--- src/rtl/msg_decrypt.sv ---
`timescale 1ns/1ps
`default_nettype none
// ============================================================================
// Module   : msg_decrypt
// Purpose  : Recovers the LFSR tap pattern and seed of a 64-byte cipher block,
//            then decrypts it in place with leading-space stripping and padding.
// Revision : 1.0 - initial release
// ============================================================================
module msg_decrypt (
    input  logic       Clk,
    input  logic       Reset,
    input  logic       Start,
    output logic [7:0] mem_addr,
    input  logic [7:0] mem_rd_data,
    output logic       mem_wr_en,
    output logic [7:0] mem_wr_data,
    output logic       Ack,
    output logic       Err,
    output logic [3:0] pat_no,
    output logic [6:0] lfsr_init
);

    typedef enum logic [2:0] {
        IDLE   = 3'd0,
        LOAD   = 3'd1,
        SEARCH = 3'd2,
        DECODE = 3'd3,
        FILL   = 3'd4,
        DONE   = 3'd5
    } state_t;

    localparam logic [6:0] C_SPACE7  = 7'h20;
    localparam logic [7:0] C_SPACE8  = 8'h20;
    localparam logic [7:0] C_BADPAR  = 8'h80;
    localparam logic [7:0] C_CIPHER  = 8'd64;

    function automatic logic [6:0] tap_of(input logic [3:0] p);
        case (p)
            4'd0:    tap_of = 7'h60;
            4'd1:    tap_of = 7'h48;
            4'd2:    tap_of = 7'h78;
            4'd3:    tap_of = 7'h72;
            4'd4:    tap_of = 7'h6A;
            4'd5:    tap_of = 7'h69;
            4'd6:    tap_of = 7'h5C;
            4'd7:    tap_of = 7'h7E;
            default: tap_of = 7'h7B;
        endcase
    endfunction

    state_t      r_state, w_next;
    logic [7:0]  r_buf [0:9];
    logic [6:0]  r_cnt;
    logic        r_phase;
    logic [3:0]  r_idx;
    logic [3:0]  r_pat;
    logic [6:0]  r_s;
    logic [6:0]  r_s0;
    logic [6:0]  r_wp;
    logic        r_lead;
    logic        r_err;
    logic [3:0]  r_pat_no;
    logic [6:0]  r_lfsr_init;

    logic [6:0]  w_s_next;
    logic        w_match;
    logic [6:0]  w_d;
    logic        w_par_ok;
    logic [7:0]  w_out;
    logic        w_write;
    logic [3:0]  w_ld_idx;
    logic        w_wp_full;

    assign w_s_next  = {r_s[5:0], ^(r_s & tap_of(r_pat))};
    assign w_match   = ((r_buf[r_idx][6:0] ^ w_s_next) == C_SPACE7);
    assign w_d       = mem_rd_data[6:0] ^ r_s;
    assign w_par_ok  = ~(^mem_rd_data);
    assign w_out     = w_par_ok ? {1'b0, w_d} : C_BADPAR;
    // Leading spaces are dropped only while nothing has been written yet
    assign w_write   = ~(r_lead & w_par_ok & (w_d == C_SPACE7));
    assign w_ld_idx  = r_cnt[3:0] - 4'd1;
    assign w_wp_full = ((r_wp + {6'd0, w_write}) == 7'd64);

    always_ff @(posedge Clk) begin
        if (Reset) r_state <= IDLE;
        else       r_state <= w_next;
    end

    always_comb begin
        w_next      = r_state;
        mem_addr    = 8'd0;
        mem_wr_en   = 1'b0;
        mem_wr_data = 8'd0;
        case (r_state)
            IDLE: begin
                if (!Start) w_next = LOAD;
            end
            LOAD: begin
                if (r_cnt < 7'd10) mem_addr = C_CIPHER + {1'b0, r_cnt};
                if (r_cnt == 7'd10) w_next = SEARCH;
            end
            SEARCH: begin
                if (w_match && (r_idx == 4'd9))        w_next = DECODE;
                else if (!w_match && (r_pat == 4'd8))  w_next = DONE;
            end
            DECODE: begin
                if (!r_phase) begin
                    mem_addr = C_CIPHER + {1'b0, r_cnt};
                end else begin
                    mem_addr    = {1'b0, r_wp};
                    mem_wr_en   = w_write;
                    mem_wr_data = w_out;
                    if (r_cnt == 7'd63) w_next = w_wp_full ? DONE : FILL;
                end
            end
            FILL: begin
                mem_addr    = {1'b0, r_wp};
                mem_wr_en   = 1'b1;
                mem_wr_data = C_SPACE8;
                if (r_wp == 7'd63) w_next = DONE;
            end
            DONE: begin
                if (Start) w_next = IDLE;
            end
            default: w_next = IDLE;
        endcase
    end

    assign Ack       = (r_state == DONE);
    assign Err       = r_err;
    assign pat_no    = r_pat_no;
    assign lfsr_init = r_lfsr_init;

    always_ff @(posedge Clk) begin
        if (Reset) begin
            for (int k = 0; k < 10; k++) r_buf[k] <= 8'd0;
            r_cnt       <= 7'd0;
            r_phase     <= 1'b0;
            r_idx       <= 4'd0;
            r_pat       <= 4'd0;
            r_s         <= 7'd0;
            r_s0        <= 7'd0;
            r_wp        <= 7'd0;
            r_lead      <= 1'b0;
            r_err       <= 1'b0;
            r_pat_no    <= 4'd0;
            r_lfsr_init <= 7'd0;
        end else begin
            case (r_state)
                IDLE: begin
                    if (!Start) begin
                        r_cnt       <= 7'd0;
                        r_wp        <= 7'd0;
                        r_lead      <= 1'b1;
                        r_err       <= 1'b0;
                        r_pat_no    <= 4'd0;
                        r_lfsr_init <= 7'd0;
                    end
                end
                LOAD: begin
                    // Read data trails the address by one cycle
                    r_cnt <= r_cnt + 7'd1;
                    if (r_cnt != 7'd0) r_buf[w_ld_idx] <= mem_rd_data;
                    if (r_cnt == 7'd1) r_s0 <= mem_rd_data[6:0] ^ C_SPACE7;
                    if (r_cnt == 7'd10) begin
                        r_pat <= 4'd0;
                        r_idx <= 4'd1;
                        r_s   <= r_s0;
                    end
                end
                SEARCH: begin
                    if (w_match) begin
                        if (r_idx == 4'd9) begin
                            r_pat_no    <= r_pat;
                            r_lfsr_init <= r_s0;
                            r_s         <= r_s0;
                            r_cnt       <= 7'd0;
                            r_phase     <= 1'b0;
                        end else begin
                            r_idx <= r_idx + 4'd1;
                            r_s   <= w_s_next;
                        end
                    end else if (r_pat == 4'd8) begin
                        r_err    <= 1'b1;
                        r_pat_no <= 4'hF;
                    end else begin
                        r_pat <= r_pat + 4'd1;
                        r_idx <= 4'd1;
                        r_s   <= r_s0;
                    end
                end
                DECODE: begin
                    r_phase <= ~r_phase;
                    if (r_phase) begin
                        r_s   <= w_s_next;
                        r_cnt <= r_cnt + 7'd1;
                        if (w_write) begin
                            r_wp   <= r_wp + 7'd1;
                            r_lead <= 1'b0;
                        end
                    end
                end
                FILL: begin
                    r_wp <= r_wp + 7'd1;
                end
                DONE: begin
                    if (Start) r_err <= 1'b0;
                end
                default: ;
            endcase
        end
    end

endmodule
`default_nettype wire
--- config.mk ---
export PLATFORM = asap7
export DESIGN_NAME = msg_decrypt
export DESIGN_NICKNAME = d
export VERILOG_FILES = /design/src/rtl/msg_decrypt.sv
export SDC_FILE = /design/constraint.sdc
export NUM_CORES = 1
export LEC_CHECK = 0
export ABC_AREA = 1
export BUFFER_PORTS_ARGS = -buffer_cell BUFx4_ASAP7_75t_R
export CAP_MARGIN = 10
export CORE_ASPECT_RATIO = 1.5
export CORE_MARGIN = 2
export CORE_UTILIZATION = 63
export CORNER = TC
export CTS_CLUSTER_SIZE = 14
export DETAILED_ROUTE_END_ITERATION = 6
export PLACE_DENSITY = 0.83
export SLEW_MARGIN = 25
export SYNTH_ARGS = -nofsm -noshare
export SYNTH_HDL_FRONTEND = slang
export SYNTH_SLANG_ARGS = --single-unit
--- constraint.sdc ---
# times in ps, capacitances in fF
create_clock -name Clk -period 550 [get_ports Clk]
set_input_delay 137.5 -clock Clk [delete_from_list [all_inputs] [get_ports Clk]]
set_output_delay 137.5 -clock Clk [all_outputs]
set_load 5 [all_outputs]
==> results of run 1 <==
sequential cells by signal, indices dropped and copies added, names as in the netlist, named ones only:
register / count
r_buf: 112
lfsr_init: 7
r_cnt: 7
r_s0: 7
r_s: 7
r_wp: 7
pat_no: 4
r_idx: 4
r_pat: 4
r_state: 3
Err: 1
r_lead: 1
r_phase: 1
worst reg2reg max path: cells and delay by family, from the launching register on:
family          cells  stage delay (ps)
buf+inv             2               64
flops               1               83
simple gates        7              221
compound gates      5              156
synth_stat cells (10+ instances only):
cell type / instances / area, µm²
AO32x1_ASAP7_75t_R: 65 / 7.58
AOI21x1_ASAP7_75t_R: 122 / 14.2
OA21x2_ASAP7_75t_R: 44 / 4.49
BUFx2_ASAP7_75t_R: 38 / 2.77
NAND2x2_ASAP7_75t_R: 11 / 1.60
INVx1_ASAP7_75t_R: 191 / 8.35
NOR2x1_ASAP7_75t_R: 147 / 12.9
AND3x1_ASAP7_75t_R: 59 / 5.16
DFFHQNx1_ASAP7_75t_R: 175 / 51.0
AND2x2_ASAP7_75t_R: 39 / 3.41
NAND2x1_ASAP7_75t_R: 102 / 8.92
AO21x1_ASAP7_75t_R: 98 / 8.57
OAI21x1_ASAP7_75t_R: 91 / 10.6
OA211x2_ASAP7_75t_R: 10 / 1.17
XOR2x2_ASAP7_75t_R: 22 / 3.53
metrics by stage:
step                setup WS (ps)  util, %  std cells  area, µm²
CTS                          18.9     67.3       1475        166
floorplan                    88.2        -       1309        158
global route                 2.93     67.3       1475        166
global placement             25.6     64.9       1443        160
detailed placement           24.5     64.9       1443        160
finish                       14.7     67.3       1475        166
placed cells by master, fill, tap and decap left out, types with 2 or more instances in the layout:
master	count
OR3x1_ASAP7_75t_R	9
AND2x2_ASAP7_75t_R	39
XNOR2x2_ASAP7_75t_R	3
AO22x1_ASAP7_75t_R	4
AO221x1_ASAP7_75t_R	2
OAI21x1_ASAP7_75t_R	91
AO21x1_ASAP7_75t_R	98
AO32x1_ASAP7_75t_R	65
OA21x2_ASAP7_75t_R	44
NAND2x1_ASAP7_75t_R	102
NAND3x1_ASAP7_75t_R	4
BUFx3_ASAP7_75t_R	21
BUFx24_ASAP7_75t_R	2
AND4x1_ASAP7_75t_R	2
NAND2x2_ASAP7_75t_R	11
AOI21x1_ASAP7_75t_R	122
INVx2_ASAP7_75t_R	5
INVx1_ASAP7_75t_R	191
NOR3x1_ASAP7_75t_R	4
INVx3_ASAP7_75t_R	6
BUFx4_ASAP7_75t_R	41
AND3x1_ASAP7_75t_R	59
OR2x2_ASAP7_75t_R	5
NOR2x2_ASAP7_75t_R	3
OR5x1_ASAP7_75t_R	2
BUFx2_ASAP7_75t_R	2
NOR2x1_ASAP7_75t_R	147
DFFHQNx1_ASAP7_75t_R	173
AOI211x1_ASAP7_75t_R	5
OA211x2_ASAP7_75t_R	10
INVx5_ASAP7_75t_R	4
NAND3x2_ASAP7_75t_R	2
BUFx10_ASAP7_75t_R	19
XOR2x2_ASAP7_75t_R	22
XOR2x1_ASAP7_75t_R	3
cell families after synthesis:
| family | Yosys count | share of synthesized area [%] |
|---|---|---|
| compound gates | 442 | 30.8 |
| flops | 175 | 32.4 |
| xor+xnor | 28 | 2.88 |
| simple gates | 391 | 23.1 |
| buf+inv | 273 | 10.9 |
worst paths after layout:
kind                             startpoint                        end  cells after the start
setup reg to reg                  flip-flop  lfsr_init[4]$_SDFFE_PP0P_                     14
hold reg to reg   r_buf[4][4]$_SDFFCE_PN0P_  r_buf[4][4]$_SDFFCE_PN0P_                      2
setup / recovery                  flip-flop  lfsr_init[4]$_SDFFE_PP0P_                     14
hold / removal    r_buf[4][4]$_SDFFCE_PN0P_  r_buf[4][4]$_SDFFCE_PN0P_                      2
report_power, final:
| part | internal (µW) | switching [µW] | total (µW) |
|---|---|---|---|
| clock | 194 | 154 | 348 |
| sequential | 466 | 50.9 | 517 |
| combinational | 218 | 364 | 582 |
| total | 877 | 569 | 1450 |
routing by layer:
metal / vias up / wire length [µm] / track usage, % / part of all wire [%]
M1: 4368 / - / - / -
M2: 6113 / 1070 / 20.7 / 30
M3: 751 / 1960 / 25.5 / 56
M4: 74 / 422 / 3.48 / 12
M5: 0 / 77 / 2.51 / 2.2
M6: 0 / 0 / 0 / 0
M7: - / 0 / 0 / 0
layout make-up:
class | instances | area share [%]
Multi-Input combinational cell | 861 | 53.9
Sequential cell | 175 | 30.8
Inverter | 202 | 5.53
Timing Repair Buffer | 63 | 3.78
Clock buffer | 24 | 2.96
Tap cell | 142 | 2.50
Clock inverter | 8 | 0.598
==> flow_metrics.tcl, run 1 <==
set metrics [dict create \
    finalWeightedCongestion 0.590 \
    worstPathBufferInverterCount 2 \
    cts.sinks 175 \
    clock_tree.root_cell "BUFx4_ASAP7_75t_R" \
    crit_required_ps 624 \
    critical_path.most_common_cell "NAND2x1_ASAP7_75t_R" \
    count_of_inserted_antenna_diode_cells 0 \
    totalNegativeSetupSlack_ps 0 \
    critical_path_start_end_classification "flip-flop to flip-flop" \
    multiInputGateArea_um2 89.4 \
    p_leak_uw 0.157 \
    worst_ir_drop_vdd_uv 3260 \
    first_pass_iters 4 \
    synthesis.area_um2 158 \
    drc_errors 0 \
    regToRegSetupSlack_ps 15 \
    cts-buffers-inserted 17 \
    final_period_minus_worst_setup_slack_ps 535 \
    totalPowerFinal_uw 1450 \
    detail_route.iter0.violations 234 \
    first_global_vias 10300 \
    nFillCells 1290 \
    drive_gt1_share_pct 18.6 \
    syn2layout_area_growth_pct 5.30 \
    ys_seq_area_share_pct 32.4 \
    die_w_um 16.9 \
    kind_of_path_behind_the_tightest_hold_check "flip-flop to flip-flop" \
    worst_path_max_delay_cell "DFFHQNx3_ASAP7_75t_R" \
    end_kind "flip-flop" \
    grt_max_degree 69 \
    drt-wirelength-per-cell_um 2.40 \
    holdBufCountCts 0 \
    core_area_um2 246 \
    flip_flop_and_latch_count_after_synthesis 175 \
    synth.avg_cell_area_um2 0.120 \
    outcome "finished, final reports clean" \
    count_of_nets_after_finishing 1331 \
    htreeDepth 4 \
    timing.critical_path.cells "BUFx10, NAND2x1, AOI21x1, INVx1, NAND2x1, AOI21x1, OAI21x1, NAND2x1, NOR2x1, NAND2x2, NOR2x2, AO21x1, NAND2x2, OA21x2" \
    holdWs_ps 64.0 \
    synth_ff_type "DFFHQNx1_ASAP7_75t_R" \
    timing_max_transition_violations_final 0 \
    vias 11300 \
    syn-instance-count 1309 \
    grt_pass1_wl_um 5420 \
    globalRoute.totalOverflow 0 \
    period_share_pct 97.3 \
    post_synth_num_cell_types 42 \
    yosys_warnings 1 \
    cts_tree "built" \
    initial_cell_density_of_the_core_pct 64.0 \
    asyncSetResetFlopFracSynth_pct 0 \
    grt.total_usage_pct 10.9 \
    max_clock_freq_ghz 1.87 \
    slew_headroom_pct 42.6 \
    crit_path_start_kind "flip-flop" \
    register_area_um2 51.1 \
    maxCapViolations 0 \
    timing.final.setup_violations 0 \
    insertion_delay_ps 88 \
    portBuffers 40 \
    worst_setup_hold_path_clk_slew_ps 17 \
    tightest_slew_ps 184 \
    ctsResizeCount 0 \
    syn-num-nets 1320 \
    row_count 71 \
    timing.critical_path.fanout_max 68 \
    power-per-cell-area_nw_per_um2 8710 \
    post-cts-setup-buffer-count 0 \
    pin_count 41 \
    drt_wl_total_um 3540 \
    crit_path_max_incr_delay_ps 83 \
    hold_viol_final 0 \
    worstPathArrival_ps 609 \
    clk_path_buf_depth 2 \
    detailed_place_hpwl_um 2640 \
    ant_nets 0 \
    detail_route.vias_per_cell 7.67 \
    clock_skew_ps 6.41 \
    worst_path_dominant_cell_family "simple AND/OR/NAND/NOR gates" \
    grt_setup_unrepaired "no" \
    vert_die_dim_um 23.4 \
    design.die.area_um2 395 \
]
No activity file was read; power rests on OpenSTA's default activity.
==> run 2: changes to the inputs <==
--- a/config.mk
+++ b/config.mk
@@ -5,16 +5,16 @@
 export SDC_FILE = /design/constraint.sdc
 export NUM_CORES = 1
 export LEC_CHECK = 0
-export ABC_AREA = 1
 export BUFFER_PORTS_ARGS = -buffer_cell BUFx4_ASAP7_75t_R
 export CAP_MARGIN = 10
 export CORE_ASPECT_RATIO = 1.5
 export CORE_MARGIN = 2
-export CORE_UTILIZATION = 63
+export CORE_UTILIZATION = 62
 export CORNER = TC
 export CTS_CLUSTER_SIZE = 14
 export DETAILED_ROUTE_END_ITERATION = 6
-export PLACE_DENSITY = 0.83
+export GPL_TIMING_DRIVEN = 1
+export PLACE_DENSITY = 0.82
 export SLEW_MARGIN = 25
 export SYNTH_ARGS = -nofsm -noshare
 export SYNTH_HDL_FRONTEND = slang
==> run 2 against run 1 <==
  * First-iteration DRC count increased by 29%
  * Global-route usage decreased by 0.13 points
  * Final cell count decreased by 9.6%
  * Largest power group unchanged
  * Routed wire length decreased by 5.9%
  * Sequential share of layout area increased by 2.4 points
  * Critical endpoint is now mem_wr_en
==> flow_metrics.tcl, run 2 <==
set metrics [dict create \
    vias 10800 \
    routed-wl-m4_um 332 \
    totalNegativeSetupSlack_ps 0 \
    layoutNonFillerInstCount 1333 \
    drt-wirelength-per-cell_um 2.49 \
    end_kind "primary output" \
    core_area_um2 226 \
    initial_cell_density_of_the_core_pct 63.2 \
    period_share_pct 98.3 \
    portBuffers 40 \
    timing_max_transition_violations_final 0 \
    timing.critical_path.cells "BUFx4, XNOR2x2, OR4x1, OR5x1, NOR2x1, OR2x2, AND2x2, INVx1, BUFx4" \
    cts.sinks 175 \
    crit_required_ps 413 \
    yosysMostFrequentCell "DFFHQNx1_ASAP7_75t_R" \
    totalPowerFinal_uw 1330 \
    clock_tree.root_cell "BUFx4_ASAP7_75t_R" \
    crit_path_start_kind "primary input" \
    syn-num-nets 1180 \
    kind_of_path_behind_the_tightest_hold_check "flip-flop to flip-flop" \
    grt_setup_unrepaired "no" \
    wl_m3_um 1870 \
    placed_cells_incl_taps 1298 \
    post-synth-top-area-cell "DFFHQNx1_ASAP7_75t_R" \
    regToRegSetupSlack_ps 18 \
    flip_flop_and_latch_count_after_synthesis 175 \
    final_period_minus_worst_setup_slack_ps 541 \
    outcome "finished, final reports clean" \
    critical_path_start_end_classification "primary input to primary output" \
    yosys.area.top_type_share_pct 35.7 \
    ant_nets 0 \
    tightest_slew_ps 163 \
    worst_setup_hold_path_clk_slew_ps 17 \
    netlist_top_cells_count "DFFHQNx1_ASAP7_75t_R (175), INVx1_ASAP7_75t_R (133), NAND2x1_ASAP7_75t_R (120), AO21x1_ASAP7_75t_R (99), OR3x1_ASAP7_75t_R (99)" \
    row_count 68 \
    vert_die_dim_um 22.6 \
    post_synth_num_cell_types 38 \
    count_of_nets_after_finishing 1195 \
    largest_register_ff_count 112 \
    drc_errors 0 \
    worst_path_dominant_cell_family "simple AND/OR/NAND/NOR gates" \
    holdBufCountCts 0 \
    pin_count 41 \
    detail_route.iter0.violations 301 \
    synth_ff_type "DFFHQNx1_ASAP7_75t_R" \
    max_clock_freq_ghz 1.85 \
    clock_skew_ps 6.61 \
    layout_commonest_cell "DFFHQNx1_ASAP7_75t_R" \
    asyncSetResetFlopFracSynth_pct 0 \
    grt.total_usage_pct 10.8 \
    detailed_place_hpwl_um 2430 \
    critPathLaunch "mem_rd_data[3]" \
    power-per-cell-area_nw_per_um2 8680 \
    wl_m2_um 1010 \
    cts_tree "built" \
    first_global_vias 9563 \
    most-common-layout-cells "DFFHQNx1_ASAP7_75t_R (171), INVx1_ASAP7_75t_R (133), NAND2x1_ASAP7_75t_R (120), OR3x1_ASAP7_75t_R (99), AO21x1_ASAP7_75t_R (98)" \
    syn-instance-count 1169 \
    worstPathArrival_ps 403 \
    first_pass_iters 4 \
    yosys_warnings 1 \
    nFillCells 1189 \
    globalRoute.totalOverflow 0 \
    htreeDepth 4 \
    detail_route.vias_per_cell 8.07 \
    crit_path_max_incr_delay_ps 50 \
    grt_max_degree 67 \
    finalWeightedCongestion 0.582 \
    syn2layout_area_growth_pct 7.63 \
    worst_ir_drop_vdd_uv 2800 \
    hold_viol_final 0 \
    timing.critical_path.fanout_max 4 \
    timing.final.setup_violations 0 \
    cts-buffers-inserted 17 \
    hold_path_origin "r_idx[3]$_SDFFE_PP0P_" \
    count_of_inserted_antenna_diode_cells 0 \
    register_with_the_highest_flop_count "r_buf" \
    synth_top_cells_by_area "DFFHQNx1_ASAP7_75t_R (36%), NAND2x1_ASAP7_75t_R (7.3%), OA211x2_ASAP7_75t_R (6.1%), AO21x1_ASAP7_75t_R (6.1%), OR3x1_ASAP7_75t_R (6.1%)" \
    maxCapViolations 0 \
    die_w_um 16.4 \
    grt_pass1_wl_um 5040 \
    maxUsedRoutingLayer "M5" \
    clk_path_buf_depth 2 \
    ys_seq_area_share_pct 35.7 \
    design.die.area_um2 370 \
    worstPathBufferInverterCount 3 \
    critical_path.most_common_cell "BUFx4_ASAP7_75t_R" \
    drt_wl_total_um 3330 \
    slew_headroom_pct 49.0 \
    insertion_delay_ps 87 \
    drive_gt1_share_pct 28.9 \
    synthesis.area_um2 143 \
    worst_path_max_delay_cell "OR5x1_ASAP7_75t_R" \
    synth.avg_cell_area_um2 0.122 \
    p_leak_uw 0.150 \
    finalCoreUtilization_pct 68.0 \
]
-- run 2: cell count changes after synthesis, moves of 51 or more --
| cell | change |
|---|---|
| AO32x1_ASAP7_75t_R | -51 |
| AOI21x1_ASAP7_75t_R | -101 |
| OR3x1_ASAP7_75t_R | +90 |
| OA211x2_ASAP7_75t_R | +65 |
| INVx1_ASAP7_75t_R | -58 |
| NOR2x1_ASAP7_75t_R | -98 |
-- run 2: path summary, 6_finish.rpt --
path | end | cells past startpoint
worst max register to register | lfsr_init[6]$_SDFFE_PP0P_ | 11
worst max-delay path | mem_wr_en | 9
worst min-delay path | flip-flop | 1
worst min register to register | flip-flop | 1
-- run 2: metal layers --
layer  vias up  global-route usage [%]
M3         740                    25.3
M6           0                       0
M2        5846                    21.1
M7           -                       0
M5           0                    2.86
M4          94                    2.21
M1        4082                       -
-- run 2: worst register-to-register path: cells and delay by family (launching register included) --
kind,cells,stage delay (ps)
buffers and inverters,2,67
AOI/OAI and AO/OA,6,247
and+or+nand+nor,3,146
DFF,1,66
-- run 2: report_power, final --
group	total (µW)	switching, µW	internal [µW]
logic	500	282	219
registers	476	41.5	435
clock network	358	150	208
total	1330	473	861
-- run 2: timing repair --
| item | 4_1_cts | 5_1_grt |
|---|---|---|
| setup buffers | 0 | 3 |
| endpoints found under the setup margin | 0 | 15 |
| resized for setup | 0 | 4 |
-- run 2: area by class of cell --
class                           instances  area, µm²  share of cell area, %
Tap cell                              136       3.97                   2.58
Clock buffer                           25       5.31                   3.45
Multi-Input combinational cell        776       79.1                   51.5
Sequential cell                       175       51.1                   33.2
Clock inverter                          7      0.685                  0.446
Timing Repair Buffer                   80       7.70                   5.01
Inverter                              134       5.89                   3.83
-- run 2: logic make-up (layout without fill, tap and decap cells) --
group | count (synthesis) | count (layout) | synth area share (%)
compound gates | 352 | 352 | 27.2
xor+xnor | 24 | 24 | 2.69
buf+inv | 218 | 246 | 8.91
flops | 175 | 175 | 35.7
simple gates | 400 | 400 | 25.5
-- run 2: metrics by stage --
stage | setup WS (ps) | instance area [µm²] | hold WS, ps
after floorplan | 55.7 | 143 | 54.8
after global placement | 14.0 | 147 | 58.9
after global routing | 3.16 | 154 | 56.3
after CTS | 1.79 | 153 | 55.7
final | 9.13 | 154 | 56.5
after detailed placement | 12.9 | 147 | 57.9
==> run 3: changes to the inputs <==
==> constraint.sdc (replaced) <==
# times in ps, capacitances in fF
create_clock -name Clk -period 500 [get_ports Clk]
set_input_delay 100 -clock Clk [delete_from_list [all_inputs] [get_ports Clk]]
set_output_delay 100 -clock Clk [all_outputs]
set_load 5 [all_outputs]
==> run 3 against run 2 <==
  * Final cell count rose by 0.83%
  * Core utilization grew 0.96 points
  * Routed wire length rose by 0.54%
  * Sequential cell count is the same
  * Critical path type is now flip-flop to flip-flop
  * Largest cell class unchanged
  * Sequential power is 8.2% higher
==> flow_metrics.tcl, run 3 (same netlist as run 2, synthesis figures left out) <==
set metrics [dict create \
    crit_path_max_incr_delay_ps 80 \
    outcome "finished, final reports clean" \
    max_clock_freq_ghz 2.06 \
    period_share_pct 97.0 \
    comb_power_share_pct 38.6 \
    portBuffers 40 \
    count_of_inserted_antenna_diode_cells 0 \
    grt.total_usage_pct 10.9 \
    grt_max_degree 42 \
    design.die.area_um2 370 \
    grt_setup_unrepaired "no" \
    timing.critical_path.fanout_max 13 \
    detailed_place_hpwl_um 2430 \
    power-per-cell-area_nw_per_um2 9670 \
    worst_ir_drop_vdd_uv 3320 \
    largest_register_ff_count 112 \
    globalRoute.totalOverflow 0 \
    worst_path_max_delay_cell "DFFHQNx2_ASAP7_75t_R" \
    ant_nets 0 \
    p_leak_uw 0.154 \
    layout_commonest_cell "DFFHQNx1_ASAP7_75t_R" \
    kind_of_path_behind_the_tightest_hold_check "primary input to flip-flop" \
    drt_wl_total_um 3340 \
    htreeDepth 4 \
    switching_share_pct 35.4 \
    timing.final.setup_violations 0 \
    end_kind "flip-flop" \
    clock_tree.root_cell "BUFx4_ASAP7_75t_R" \
    clock_skew_ps 6.68 \
    crit_required_ps 582 \
    cts-buffers-inserted 17 \
    internal_power_uw 974 \
    worstPathArrival_ps 567 \
    vert_die_dim_um 22.6 \
    tightest_slew_ps 143 \
    register_with_the_highest_flop_count "r_buf" \
    share_clk_of_total_power_pct 27.2 \
    hold_viol_final 0 \
    first_pass_iters 4 \
    totalNegativeSetupSlack_ps 0 \
    crit_path_start_kind "flip-flop" \
    final.setup.worst_slack_ps 15.1 \
    timing_max_transition_violations_final 0 \
    cts_tree "built" \
    holdBufCountCts 0 \
    finalWeightedCongestion 0.596 \
    syn2layout_area_growth_pct 9.15 \
    cts.sinks 175 \
    count_of_nets_after_finishing 1206 \
    detail_route.iter0.violations 258 \
    die_w_um 16.4 \
    initial_cell_density_of_the_core_pct 63.2 \
    p_sw_uw 534 \
    vias 10800 \
    nFillCells 1185 \
    grt_pass1_wl_um 5100 \
    worst_setup_hold_path_clk_slew_ps 17 \
    first_global_vias 9492 \
    proportion_of_power_drawn_by_flip_flops_and_latches_pct 34.1 \
    drc_errors 0 \
    drive_gt1_share_pct 29.7 \
    timing.critical_path.cells "INVx1, BUFx3, OA211x2, OA33x2, AO21x1, AO211x2, OR5x2, OA211x2, AOI211x1, INVx3, OR4x1, OA21x2" \
    place_worst_setup_slack_ps 15.7 \
    most-common-layout-cells "DFFHQNx1_ASAP7_75t_R (169), INVx1_ASAP7_75t_R (131), NAND2x1_ASAP7_75t_R (120), OR3x1_ASAP7_75t_R (99), AO21x1_ASAP7_75t_R (99)" \
    clk_path_buf_depth 2 \
    critical_path.most_common_cell "OA211x2_ASAP7_75t_R" \
    critical_path_start_end_classification "flip-flop to flip-flop" \
    pin_count 41 \
    row_count 68 \
    drt-wirelength-per-cell_um 2.49 \
    detail_route.vias_per_cell 8.03 \
    core_area_um2 226 \
    final_period_minus_worst_setup_slack_ps 485 \
    insertion_delay_ps 88 \
    slew_headroom_pct 55.4 \
    maxCapViolations 0 \
]
run 3: final timing paths:
kind                                       startpoint                        end  slack [ps]  cells after the start
worst max-delay path                        flip-flop                  flip-flop          15                     12
worst min-delay path                   mem_rd_data[4]  r_buf[8][4]$_SDFFCE_PN0P_          52                      2
worst max register to register              flip-flop                  flip-flop          15                     12
worst min register to register  r_idx[3]$_SDFFE_PP0P_                  flip-flop          59                      1
run 3: layout make-up:
cell class / instances / area, µm² / share of cell area, %
well taps: 136 / 3.97 / 2.54
clock buffers: 23 / 5.35 / 3.43
repair buffers: 91 / 9.08 / 5.82
flip-flops and latches: 175 / 51.1 / 32.8
multi-input cells: 776 / 79.2 / 50.8
inverters: 134 / 5.92 / 3.80
clock inverters: 9 / 1.34 / 0.860
run 3: power by group through the flow:
stage               logic [µW]  registers, µW  clock network (µW)
floorplan                  494            514                   0
global placement           554            532                   0
detailed placement         559            533                   0
CTS                        573            516                 410
global route               602            515                 424
finish                     583            515                 411
run 3: what timing repair did:
action | CTS | global route
setup buffers | 5 | 2
resized for setup | 7 | 1
setup endpoints to repair | 2 | 4
run 3: metrics by stage:
step / area, µm² / total power (µW) / std cells / util (%) / hold slack, ps
2_1_floorplan: 143 / 1010 / 1169 / - / 54.8
3_3_place_gp: 148 / 1090 / 1305 / 65.7 / 57.6
3_5_place_dp: 148 / 1090 / 1305 / 65.7 / 57.6
4_1_cts: 156 / 1500 / 1342 / 68.9 / 50.6
5_1_grt: 156 / 1540 / 1344 / 69.0 / 48.5
6_report: 156 / 1510 / 1344 / 69.0 / 52.4
run 3: metal layers:
metal  up-vias  GRT usage, %  part of all wire (%)  routed length (µm)
M7           -         0.228                  0.24                   8
M6           2        0.0845                 0.090                   3
M5           2          2.44                   2.5                  82
M4          75          2.44                    11                 359
M3         775          25.4                    56                1880
M2        5828          21.7                    30                1010
M1        4104             -                     -                   -
run 3: worst max-delay path: cells and delay by family (launching register included):
family | cells | cell delay, ps
buffers and inverters | 3 | 64
and+or+nand+nor | 2 | 100
DFF | 1 | 80
AOI/OAI and AO/OA | 7 | 230
